## src/rtl/cache_control_nway_if.sv

```systemverilog
// CPU-side, array-strobe and line-transfer signals of the N-way cache controller.
// The master side is the CPU/datapath; the slave side is the controller.
interface cache_control_nway_if #(
  parameter int unsigned WAYS     = 4,
  parameter int unsigned WAY_BITS = $clog2(WAYS),
  parameter int unsigned CNT_W    = 16
);
  logic                mem_read;
  logic                mem_write;
  logic                mem_resp;
  logic [WAYS-1:0]     hit_vec;
  logic [WAYS-1:0]     valid_vec;
  logic [WAYS-1:0]     dirty_vec;
  logic [WAY_BITS-1:0] lru_way;
  logic                lru_update;
  logic [WAY_BITS-1:0] mru_way;
  logic [WAY_BITS-1:0] victim_way;
  logic [WAYS-1:0]     load_tag;
  logic [WAYS-1:0]     load_valid;
  logic [WAYS-1:0]     load_data;
  logic [WAYS-1:0]     load_dirty;
  logic                dirty_in;
  logic                datastore_in_mux_sel;
  logic                pmem_address_mux_sel;
  logic                pmem_read;
  logic                pmem_write;
  logic                pmem_resp;
  logic                count_clr;
  logic [CNT_W-1:0]    hit_count;
  logic [CNT_W-1:0]    miss_count;

  modport master (
    output mem_read, mem_write, hit_vec, valid_vec, dirty_vec, lru_way,
           pmem_resp, count_clr,
    input  mem_resp, lru_update, mru_way, victim_way, load_tag, load_valid,
           load_data, load_dirty, dirty_in, datastore_in_mux_sel,
           pmem_address_mux_sel, pmem_read, pmem_write, hit_count, miss_count
  );

  modport slave (
    input  mem_read, mem_write, hit_vec, valid_vec, dirty_vec, lru_way,
           pmem_resp, count_clr,
    output mem_resp, lru_update, mru_way, victim_way, load_tag, load_valid,
           load_data, load_dirty, dirty_in, datastore_in_mux_sel,
           pmem_address_mux_sel, pmem_read, pmem_write, hit_count, miss_count
  );
endinterface

```

## src/rtl/cache_control_nway.sv

```systemverilog
// Control FSM for an N-way set-associative write-back/write-allocate cache:
// hit handling, victim selection, writeback/fill sequencing and hit/miss statistics.
module cache_control_nway #(
  parameter int unsigned WAYS     = 4,
  parameter int unsigned WAY_BITS = $clog2(WAYS),
  parameter int unsigned CNT_W    = 16
) (
  input  logic                 clk,
  input  logic                 rst_n,
  cache_control_nway_if.slave  bus
);

  typedef enum logic [1:0] {
    IDLE      = 2'd0,
    WRITEBACK = 2'd1,
    FILL      = 2'd2
  } state_t;

  state_t              state;
  logic [WAY_BITS-1:0] victim_q;
  logic                miss_pending;
  logic [CNT_W-1:0]    hit_cnt_q;
  logic [CNT_W-1:0]    miss_cnt_q;

  logic [WAY_BITS-1:0] hit_way_c;
  logic [WAY_BITS-1:0] inv_way_c;
  logic [WAY_BITS-1:0] miss_victim_c;
  logic                hit_any_c;
  logic                inv_any_c;
  logic                req_c;
  logic                victim_dirty_c;
  logic                miss_c;
  logic                hit_inc_c;

  // Lowest-index hit way and lowest-index invalid way.
  always_comb begin
    hit_way_c = '0;
    inv_way_c = '0;
    for (int i = WAYS - 1; i >= 0; i--) begin
      if (bus.hit_vec[i])    hit_way_c = WAY_BITS'(i);
      if (!bus.valid_vec[i]) inv_way_c = WAY_BITS'(i);
    end
  end

  assign hit_any_c      = |bus.hit_vec;
  assign inv_any_c      = ~&bus.valid_vec;
  assign miss_victim_c  = inv_any_c ? inv_way_c : bus.lru_way;
  assign victim_dirty_c = bus.valid_vec[miss_victim_c] & bus.dirty_vec[miss_victim_c];
  assign req_c          = bus.mem_read | bus.mem_write;
  assign miss_c         = (state == IDLE) && req_c && !hit_any_c;
  assign hit_inc_c      = bus.mem_resp & ~miss_pending;

  assign bus.victim_way = victim_q;
  assign bus.hit_count  = hit_cnt_q;
  assign bus.miss_count = miss_cnt_q;

  // State, victim latch, miss tracking and saturating statistics.
  always_ff @(posedge clk or negedge rst_n) begin
    if (!rst_n) begin
      state        <= IDLE;
      victim_q     <= '0;
      miss_pending <= 1'b0;
      hit_cnt_q    <= '0;
      miss_cnt_q   <= '0;
    end else begin
      case (state)
        IDLE: begin
          if (miss_c) begin
            victim_q     <= miss_victim_c;
            miss_pending <= 1'b1;
            state        <= victim_dirty_c ? WRITEBACK : FILL;
          end else if (bus.mem_resp || !req_c) begin
            miss_pending <= 1'b0;
          end
        end
        WRITEBACK: if (bus.pmem_resp) state <= FILL;
        FILL:      if (bus.pmem_resp) state <= IDLE;
        default:   state <= IDLE;
      endcase

      if (bus.count_clr) begin
        hit_cnt_q  <= '0;
        miss_cnt_q <= '0;
      end else begin
        if (hit_inc_c && (hit_cnt_q != '1))  hit_cnt_q  <= hit_cnt_q + CNT_W'(1);
        if (miss_c && (miss_cnt_q != '1))    miss_cnt_q <= miss_cnt_q + CNT_W'(1);
      end
    end
  end

  // Strobes are forced low while reset is held, even if a hit is presented.
  always_comb begin
    bus.mem_resp             = 1'b0;
    bus.lru_update           = 1'b0;
    bus.mru_way              = '0;
    bus.load_tag             = '0;
    bus.load_valid           = '0;
    bus.load_data            = '0;
    bus.load_dirty           = '0;
    bus.dirty_in             = 1'b0;
    bus.datastore_in_mux_sel = 1'b0;
    bus.pmem_address_mux_sel = 1'b0;
    bus.pmem_read            = 1'b0;
    bus.pmem_write           = 1'b0;
    if (rst_n) begin
      case (state)
        IDLE: begin
          if (req_c && hit_any_c) begin
            bus.mem_resp   = 1'b1;
            bus.lru_update = 1'b1;
            bus.mru_way    = hit_way_c;
            if (bus.mem_write) begin
              bus.load_data[hit_way_c]  = 1'b1;
              bus.load_dirty[hit_way_c] = 1'b1;
              bus.dirty_in              = 1'b1;
              bus.datastore_in_mux_sel  = 1'b1;
            end
          end
        end
        WRITEBACK: begin
          bus.pmem_write           = 1'b1;
          bus.pmem_address_mux_sel = 1'b1;
        end
        FILL: begin
          bus.pmem_read = 1'b1;
          if (bus.pmem_resp) begin
            bus.load_data[victim_q]  = 1'b1;
            bus.load_tag[victim_q]   = 1'b1;
            bus.load_valid[victim_q] = 1'b1;
            bus.load_dirty[victim_q] = 1'b1;
          end
        end
        default: ;
      endcase
    end
  end

endmodule

```

## src/flat_wrapper.sv

```systemverilog
// flat-port wrapper written by rule: the top's interface ports become plain ports
module cache_control_nway_flat 
#(
  parameter int unsigned WAYS     = 4,
  parameter int unsigned WAY_BITS = $clog2(WAYS),
  parameter int unsigned CNT_W    = 16
)
  (clk, rst_n, bus_mem_read, bus_mem_write, bus_hit_vec, bus_valid_vec, bus_dirty_vec, bus_lru_way, bus_pmem_resp, bus_count_clr, bus_mem_resp, bus_lru_update, bus_mru_way, bus_victim_way, bus_load_tag, bus_load_valid, bus_load_data, bus_load_dirty, bus_dirty_in, bus_datastore_in_mux_sel, bus_pmem_address_mux_sel, bus_pmem_read, bus_pmem_write, bus_hit_count, bus_miss_count);
  cache_control_nway_if #(.WAYS(WAYS), .WAY_BITS(WAY_BITS), .CNT_W(CNT_W)) bus_i ();
  input  logic clk;
  input  logic rst_n;
  input wire logic [$bits(bus_i.mem_read)-1:0] bus_mem_read;
  input wire logic [$bits(bus_i.mem_write)-1:0] bus_mem_write;
  input wire logic [$bits(bus_i.hit_vec)-1:0] bus_hit_vec;
  input wire logic [$bits(bus_i.valid_vec)-1:0] bus_valid_vec;
  input wire logic [$bits(bus_i.dirty_vec)-1:0] bus_dirty_vec;
  input wire logic [$bits(bus_i.lru_way)-1:0] bus_lru_way;
  input wire logic [$bits(bus_i.pmem_resp)-1:0] bus_pmem_resp;
  input wire logic [$bits(bus_i.count_clr)-1:0] bus_count_clr;
  output wire logic [$bits(bus_i.mem_resp)-1:0] bus_mem_resp;
  output wire logic [$bits(bus_i.lru_update)-1:0] bus_lru_update;
  output wire logic [$bits(bus_i.mru_way)-1:0] bus_mru_way;
  output wire logic [$bits(bus_i.victim_way)-1:0] bus_victim_way;
  output wire logic [$bits(bus_i.load_tag)-1:0] bus_load_tag;
  output wire logic [$bits(bus_i.load_valid)-1:0] bus_load_valid;
  output wire logic [$bits(bus_i.load_data)-1:0] bus_load_data;
  output wire logic [$bits(bus_i.load_dirty)-1:0] bus_load_dirty;
  output wire logic [$bits(bus_i.dirty_in)-1:0] bus_dirty_in;
  output wire logic [$bits(bus_i.datastore_in_mux_sel)-1:0] bus_datastore_in_mux_sel;
  output wire logic [$bits(bus_i.pmem_address_mux_sel)-1:0] bus_pmem_address_mux_sel;
  output wire logic [$bits(bus_i.pmem_read)-1:0] bus_pmem_read;
  output wire logic [$bits(bus_i.pmem_write)-1:0] bus_pmem_write;
  output wire logic [$bits(bus_i.hit_count)-1:0] bus_hit_count;
  output wire logic [$bits(bus_i.miss_count)-1:0] bus_miss_count;
  assign bus_i.mem_read = bus_mem_read;
  assign bus_i.mem_write = bus_mem_write;
  assign bus_i.hit_vec = bus_hit_vec;
  assign bus_i.valid_vec = bus_valid_vec;
  assign bus_i.dirty_vec = bus_dirty_vec;
  assign bus_i.lru_way = bus_lru_way;
  assign bus_i.pmem_resp = bus_pmem_resp;
  assign bus_i.count_clr = bus_count_clr;
  assign bus_mem_resp = bus_i.mem_resp;
  assign bus_lru_update = bus_i.lru_update;
  assign bus_mru_way = bus_i.mru_way;
  assign bus_victim_way = bus_i.victim_way;
  assign bus_load_tag = bus_i.load_tag;
  assign bus_load_valid = bus_i.load_valid;
  assign bus_load_data = bus_i.load_data;
  assign bus_load_dirty = bus_i.load_dirty;
  assign bus_dirty_in = bus_i.dirty_in;
  assign bus_datastore_in_mux_sel = bus_i.datastore_in_mux_sel;
  assign bus_pmem_address_mux_sel = bus_i.pmem_address_mux_sel;
  assign bus_pmem_read = bus_i.pmem_read;
  assign bus_pmem_write = bus_i.pmem_write;
  assign bus_hit_count = bus_i.hit_count;
  assign bus_miss_count = bus_i.miss_count;
  cache_control_nway #(.WAYS(WAYS), .WAY_BITS(WAY_BITS), .CNT_W(CNT_W)) u_core (.clk(clk), .rst_n(rst_n), .bus(bus_i));
endmodule
```

## config.mk

```make
export PLATFORM = asap7
export DESIGN_NAME = cache_control_nway_flat
export DESIGN_NICKNAME = d
export VERILOG_FILES = /design/src/rtl/cache_control_nway_if.sv /design/src/rtl/cache_control_nway.sv /design/src/flat_wrapper.sv
export SDC_FILE = /design/constraint.sdc
export NUM_CORES = 1
export LEC_CHECK = 0
export ABC_CLOCK_PERIOD_IN_PS = 413
export BUFFER_PORTS_ARGS = -buffer_cell BUFx2_ASAP7_75t_R
export CAP_MARGIN = 20
export CORE_UTILIZATION = 40
export CORNER = TC
export CTS_BUF_LIST = BUFx16f_ASAP7_75t_R
export CTS_CLUSTER_DIAMETER = 8
export DETAILED_ROUTE_END_ITERATION = 16
export PLACE_DENSITY = 0.64
export SLEW_MARGIN = 10
export SYNTH_ARGS = -nofsm -noshare
export SYNTH_HDL_FRONTEND = slang
export SYNTH_SLANG_ARGS = --single-unit
```

## constraint.sdc

```tcl
# times in ps, capacitances in fF
create_clock -name clk -period 413 [get_ports clk]
set_input_delay 82.6 -clock clk [delete_from_list [all_inputs] [get_ports clk]]
set_output_delay 82.6 -clock clk [all_outputs]
set_load 2 [all_outputs]
```

* Yosys cells after proc, flatten, opt, wreduce, memory -nomap -nowiden
Index checks and enable logic that the tools add are counted. W data, S select, Z words.
Word-level totals: bits in registers 37, output and inout bits 59, logic and storage cells 91
Cells by class: $add $sub $neg 2, magnitude comparators 5, equal/unequal tests 7, mux-type cells 49, bitwise gates (word level) 4, reduce and logical (&&, ||, !) cells 19
Operator list (count):
- $mux W16 | 4
- $add A16 B1 Y16 const B | 2
- $mux W2 | 16
- $ne A16 B16 Y1 const B | 2
- $mux W4 | 6
- $mux W1 | 17
- $lt A2 B3 Y1 const B | 3
- $pmux W4 S2 | 1
- $logic_and A1 B1 Y1 | 7
- $pmux W2 S3 | 1
- $reduce_bool A2 Y1 | 3
- $bmux W1 S2 | 2
- $demux W1 S2 | 2
- $ge A2 B1 Y1 const B | 2
- $ne A2 B2 Y1 const B | 2
- $reduce_and A2 Y1 | 2
- $reduce_and A4 Y1 | 1
- $reduce_or A4 Y1 | 1
- $reduce_and A3 Y1 | 1
- $and A1 B1 Y1 | 2
- $eq A2 B1 Y1 const B | 1
- $eq A2 B2 Y1 const B | 1
- $logic_not A1 Y1 | 2
- $logic_not A2 Y1 | 1
- 4 further kinds | 4

* Depth between registers and ports, before layout
Gate-level depths: netlist of the first run.
word-level depth 12, mapped depth 7, gate-level depth less buffers 5

* Worst setup path after synthesis of the first run
No wires, ideal clock.
path type reg-to-output, start reg u_core.state[1], end out bus_load_dirty[3], arrival 237.0 ps, data required time 330.4 ps, path slack 93.4 ps, cell stages (with the launch flop) 8, buffers on the path 2, path through DFFASRHQNx1 BUFx2 INVx1 AND3x1 AND3x1 AND2x2 AO21x1 BUFx2
On the way: cells in the longest elaborated chain, start to end 3, elaborated cells on any way between the ends 4, classes of those cells 1 x eq/ne; 2 x mux; 1 x reduce/logical
Ends and longest elaborated chain:
- start: declaration | RTL line cache_control_nway.sv:19 | state_t state;
- start signal: assignment | RTL line cache_control_nway.sv:71 | state <= victim_dirty_c ? WRITEBACK : FILL;
- $eq A2 B2 Y1 / $logic_not A2 Y1 (equally long branches)
- $pmux W4 S2 *
- $mux W4 *
- end: declaration | RTL line flat_wrapper.sv:27 | output wire logic [$bits(bus_i.load_dirty)-1:0] bus_load_dirty;
Mark *: on every way between the ends. The rest lies on a longest branch, timed or not.

* Final worst setup path of the first run
start reg u_core.state[1], end out bus_load_data[3]
On the way: cells in the longest elaborated chain, start to end 3, elaborated cells on any way between the ends 4, classes of those cells 1 x eq/ne; 2 x mux; 1 x reduce/logical
Ends and longest elaborated chain:
- $eq A2 B2 Y1 / $logic_not A2 Y1 (equally long branches) | RTL line cache_control_nway.sv:106 | case (state)
- $pmux W4 S2 * | RTL line cache_control_nway.sv:106
- $mux W4 * | RTL line cache_control_nway.sv:105 | if (rst_n) begin
- end: declaration | RTL line flat_wrapper.sv:26 | output wire logic [$bits(bus_i.load_data)-1:0] bus_load_data;
Marks and branches as above.

==> results.toml, run 1 <==
[run_status]
outcome = "completed"

[worst_setup_path]
critPathKind = "reg2out"
crit_fanout = 8
cp_common_cell = "AND3x1"
cp_data_required_time_ps = 330
critPathCaptureType = "output pin"
cp.arrival_ps = 273
worst_path_max_delay_cell = "DFFASRHQNx1"
cpPeakStageDelay_ps = 81
cp_cell_sequence = "INVx1 -> AND3x1 -> AND3x1 -> AND2x2 -> AO21x1 -> BUFx2"
startpoint_type = "flop"

[route]
drt_wl_total_um = 748
drtPass1Iterations = 4
routed-wl-m4_um = 98
drc_errors = 0
ant_nets = 0
vias_per_cell = 6.330
vias = 2817
wl_m2_um = 289
wl_per_cell_um = 1.681
drt_iter0_drc = 81
wl_m3_um = 336

[pwr]
p_switching_uw = 67.56
power.density_nw_per_um2 = 5155
p_seq_share_pct = 28.7
combPwrFrac_pct = 14.7
p_total_uw = 228.8
peakVddDrop_mv = 2.632
power_leakage_nw = 36.17
sw_frac_of_total_pct = 29.53
pwr-share-clk_pct = 56.7
internal-power_uw = 161.2

[final_layout]
area_growth_pct = 27.15
drive_gt1_share_pct = 36.60
num_antenna_cells = 0
nets = 396
n_fill_cell = 497

[sta]
period_minus_slack_ps = 355.6
fmax_mhz = 2812
drv_slew = 0
rsz0062_at_grt = "no"
slew_headroom_pct = 45.87
hold_viol_final = 0
fin_skew_ps = 1.983
fin_crit_sh_pct = 86.11
setup_tns_ps = 0
setup_viol = 0
worst_pin_slew_ps = 173.2

[global_routing]
grt_overflow_total = 0
grt_use_m3_pct = 13.73
grt.m2_usage_pct = 16.69
grt_pass1_vias = 2618
top_usage_layer = "M2"
grt_use_total_pct = 7.300
grt_max_degree = 31
grt_pass1_wl_um = 1204
use_m4_pct = 3.437

[clocking]
ctsHoldBuffers = 0
h-tree-depth = 2
clock_latency_ps = 40
cts.sinks = 37
cts-buffers-inserted = 5
cts_tree = "built"
cts.root.buffer_cell = "BUFx16f"
cts_setup_buffers = 0
clk_pin_slew_ps = 10
cts_resized = 0
clk_path_buf_depth = 2

[floorplan]
core_area_um2 = 85.26
row_count = 34
die_area_um2 = 128.6
die_x_um = 11.34
io_pins = 79
die_h_um = 11.34
initial_core_util_pct = 40.94

[synth]
seq_area_frac_synth_pct = 40.18
syn_inst = 274
yosys_warnings = 1
synth.avg_cell_area_um2 = 0.1274
synth_seq_cells = 37
syn_area_um2 = 34.91
ys_types = 28

[placed_design]
port_buffers = 78
gp_congestion = 0.5352
dpl.hpwl_um = 587.6

[worst_hold_path]
hold_class = "in2async"

[run]
maxCapViolCount = 0
[area by class of cell]
class	count	area (um2)	area share, %
clock buffers	5	1.604	3.614
clock inverters	3	0.1604	0.3614
tie cells	37	1.618	3.647
inverters	45	1.968	4.435
flip-flops and latches	37	14.03	31.60
well taps	68	1.983	4.468
repair buffers	79	5.774	13.01
multi-input cells	171	17.25	38.86
[cells in the mapped netlist (all sizes together)]
| cell type | number | share of area (%) |
|---|---|---|
| AO32 | 3 | 1.0 |
| AOI211 | 2 | 1.0 |
| OA211 | 16 | 5.3 |
| OR2 | 9 | 2.3 |
| AOI21 | 2 | 0.67 |
| INV | 45 | 5.6 |
| OR5 | 3 | 1.0 |
| AO21 | 20 | 5.0 |
| OA21 | 10 | 2.9 |
| TIEHI | 1 | 0.13 |
| AO22 | 2 | 0.75 |
| NAND2 | 13 | 3.3 |
| OR3 | 11 | 2.8 |
| AO31 | 1 | 0.67 |
| OR4 | 9 | 2.7 |
| NOR3 | 2 | 0.92 |
| XNOR2 | 3 | 1.4 |
| DFFASRHQN | 37 | 40 |
| BUF | 20 | 4.6 |
| AND3 | 24 | 6.1 |
| OAI21 | 12 | 4.0 |
| AND4 | 9 | 2.6 |
| NOR2 | 11 | 2.8 |
| AND2 | 9 | 2.3 |
[sequential cells by signal (all words and copies together) (netlist names)]
signal	cells
u_core.miss_pending	1
u_core.bus.miss_count	16
u_core.state	2
u_core.bus.victim_way	2
u_core.bus.hit_count	16
[kinds of logic (layout without fill, tap and decap cells)]
logic type	Yosys count	after routing	share of synthesized area (%)
compound gates	68	68	21.39
simple gates	100	100	26.65
buf+inv	65	132	10.28
other cells	1	37	0.1253
xor+xnor	3	3	1.378
flops	37	37	40.18
[routing by layer]
layer  part of all wire, %  vias to the layer above
M1                       -                     1099
M2                      39                     1529
M3                      45                      159
M4                      13                       30
M5                     3.3                        0
M6                       0                        0
M7                       0                        -
[final timing paths]
| path | startpoint | end | slack, ps | cells after the start |
|---|---|---|---|---|
| worst max-delay path | u_core.state[1] | bus_load_data[3] | 57 | 6 |
| worst min-delay path | rst_n | u_core.bus.victim_way[0] | 46 | 1 |
| worst max register to register | u_core.bus.miss_count[1] | u_core.bus.miss_count[14] | 94 | 5 |
| worst min register to register | u_core.miss_pending | u_core.miss_pending | 56 | 1 |
| max in group asynchronous | rst_n | u_core.bus.hit_count[10] | 286 | 2 |
| min in group clk | u_core.miss_pending | u_core.miss_pending | 56 | 1 |
[placed cells by master, fill, tap and decap left out, types with 3 or more instances in the layout]
master       Yosys  final
BUFx2           17     78
INVx1           45     46
DFFASRHQNx1     37     37
TIEHIx1          1     37
AND3x1          22     22
AO21x1          20     20
OA211x2         16     16
NAND2x1         13     13
OAI21x1         12     12
NOR2x1          11     11
OR3x1           11     11
OA21x2          10     10
AND2x2           9      9
AND4x1           9      9
OR2x2            9      9
OR4x1            7      7
BUFx16f          0      5
AO32x1           3      3
OR5x1            3      3
XNOR2x2          3      3
[worst max-delay path: cells and delay by family (launching register included)]
family / cells / cell delay (ps)
flip-flops: 1 / 81
AO/OA/AOI/OAI: 1 / 19
AND/OR/NAND/NOR: 3 / 88
buffers and inverters: 2 / 45
[power by group through the flow]
stage	logic [mW]	registers [mW]	clock network, mW
finish	0.0335	0.0656	0.130
global route	0.0357	0.0658	0.135
CTS	0.0339	0.0655	0.131
detailed placement	0.0338	0.0666	0
global placement	0.0336	0.0666	0
floorplan	0.0224	0.0661	0
[per-stage QoR]
step	cells	hold slack (ps)	utilization (%)	worst slack, ps	instance area, um2
finish	445	46.36	52.05	57.35	44.38
global route	445	46.22	52.05	45.15	44.38
global placement	437	56.77	49.98	75.54	42.62
CTS	445	46.98	52.05	55.83	44.38
detailed placement	437	56.48	49.98	68.68	42.62
floorplan	310	54.23	-	93.39	36.48
Note: power is estimated with default switching activity, not from simulation.
==> inputs of run 2 (changes only) <==
- CORE_UTILIZATION: 40 -> 44
- PLACE_DENSITY: 0.64 -> 0.69
==> run 2 against run 1 <==
Routed wire length decreased by 1.1%. Critical path depth unchanged. Clock skew increased by 0.47 ps. Register-to-register slack improved by 2 ps. Clock power about the same. Flip-flop and latch count unchanged. Sequential power about the same. Largest power group unchanged.
==> results.toml, run 2 (synthesized netlist as in run 1, its figures left out) <==
[final_layout]
nets = 396
layout_commonest_cell = "BUFx2"
n_fill_cell = 450
drive_gt1_share_pct = 36.60
num_antenna_cells = 0
area_growth_pct = 26.82
final_cell_mix = "BUFx2, INVx1, DFFASRHQNx1, TIEHIx1, AND3x1"
design_area_um2 = 44.26

[pwr]
p_total_uw = 227.8
power.density_nw_per_um2 = 5147
power_leakage_nw = 36.17
peakVddDrop_mv = 2.086

[clocking]
cts_tree = "built"
clock_latency_ps = 40
cts_setup_buffers = 0
cts_resized = 0
h-tree-depth = 2
cts.sinks = 37
cts.root.buffer_cell = "BUFx16f"
clk_path_buf_depth = 2
cts-buffers-inserted = 5
clk_pin_slew_ps = 10
ctsHoldBuffers = 0

[floorplan]
die_x_um = 10.91
initial_core_util_pct = 45.62
core_area_um2 = 76.52
io_pins = 79
die_h_um = 10.91
row_count = 32
die_area_um2 = 118.9

[route]
ant_nets = 0
vias = 2851
drc_errors = 0
vias_per_cell = 6.465
wl_per_cell_um = 1.678
drtPass1Iterations = 2
drt_wl_total_um = 740
drt_iter0_drc = 37

[sta]
setup_tns_ps = 0
fin_crit_sh_pct = 87.14
fmax_mhz = 2779
rsz0062_at_grt = "no"
drv_slew = 0
period_minus_slack_ps = 359.9
setup_viol = 0
hold_viol_final = 0
fin_skew_ps = 2.455
slew_headroom_pct = 46.01
worst_pin_slew_ps = 172.8

[worst_setup_path]
cp_common_cell = "AND3x1"
crit_fanout = 8
cp.buffers_inverters = 2
critPathTopFamily = "simple AND/OR/NAND/NOR gates"
cp.arrival_ps = 277
cp_cell_sequence = "INVx1 -> AND3x1 -> AND3x1 -> AND2x2 -> AO21x1 -> BUFx2"
worstReg2RegEnd = "u_core.bus.miss_count[14]"
r2r_cells = 5
startpoint_type = "flop"
cpPeakStageDelay_ps = 83
worst_path_max_delay_cell = "DFFASRHQNx1"
critPathKind = "reg2out"
r2r_setup_slack_ps = 96
r2r_start = "u_core.bus.miss_count[0]"
cp_data_required_time_ps = 330
critPathCaptureType = "output pin"
path_depth = 6

[worst_hold_path]
hold_class = "in2async"

[global_routing]
grt_max_degree = 31
grt_pass1_wl_um = 1218
grt_overflow_total = 0
grt_use_total_pct = 7.679
grt_pass1_vias = 2647

[placed_design]
gp_congestion = 0.5328
placed_area_um2 = 42.50
dpl.hpwl_um = 570.3
port_buffers = 78

[run]
maxCapViolCount = 0

[run_status]
outcome = "completed"
## run 2: cell counts in the layout (fill, tap and decap cells not counted)
No cell type changed its count.
## run 2: cell type report
cell class	instances	area [um2]	area share [%]
tap	64	1.866	4.216
clock inverter	3	0.1604	0.3623
inverter	45	1.968	4.447
timing repair buffer	79	5.774	13.04
multi-input combinational	171	17.25	38.97
tie	37	1.618	3.656
sequential	37	14.03	31.69
clock buffer	5	1.604	3.623
## run 2: worst max path at each step
stage / to / startpoint / slack, ps
detailed placement: u_core.bus.hit_count[13] / rst_n / 73
global placement: u_core.bus.hit_count[9] / rst_n / 76
global route: bus_load_data[3] / u_core.state[1] / 41
finish: bus_load_data[3] / u_core.state[1] / 53
CTS: bus_load_data[3] / u_core.state[1] / 52
floorplan: bus_load_dirty[3] / u_core.state[1] / 93
## run 2: metal layers
layer	vias up	GRT usage (%)	wire, um
M6	0	0	0
M2	1535	18.27	303
M5	0	2.014	19
M1	1099	-	-
M3	192	14.11	334
M4	25	3.310	82
M7	-	0	0
## run 2: per-stage QoR
step | hold WS (ps) | worst slack, ps | util, % | std cells
6_report | 46.99 | 53.11 | 57.85 | 441
5_1_grt | 46.21 | 40.85 | 57.85 | 441
2_1_floorplan | 54.23 | 93.39 | - | 310
3_3_place_gp | 56.84 | 76.25 | 55.55 | 433
4_1_cts | 46.38 | 51.93 | 57.85 | 441
3_5_place_dp | 58.13 | 72.64 | 55.55 | 433
## run 2: power by group
| part | internal (mW) | switching (mW) |
|---|---|---|
| Combinational | 0.0128 | 0.0208 |
| Sequential | 0.0633 | 0.00226 |
| Clock | 0.0851 | 0.0436 |
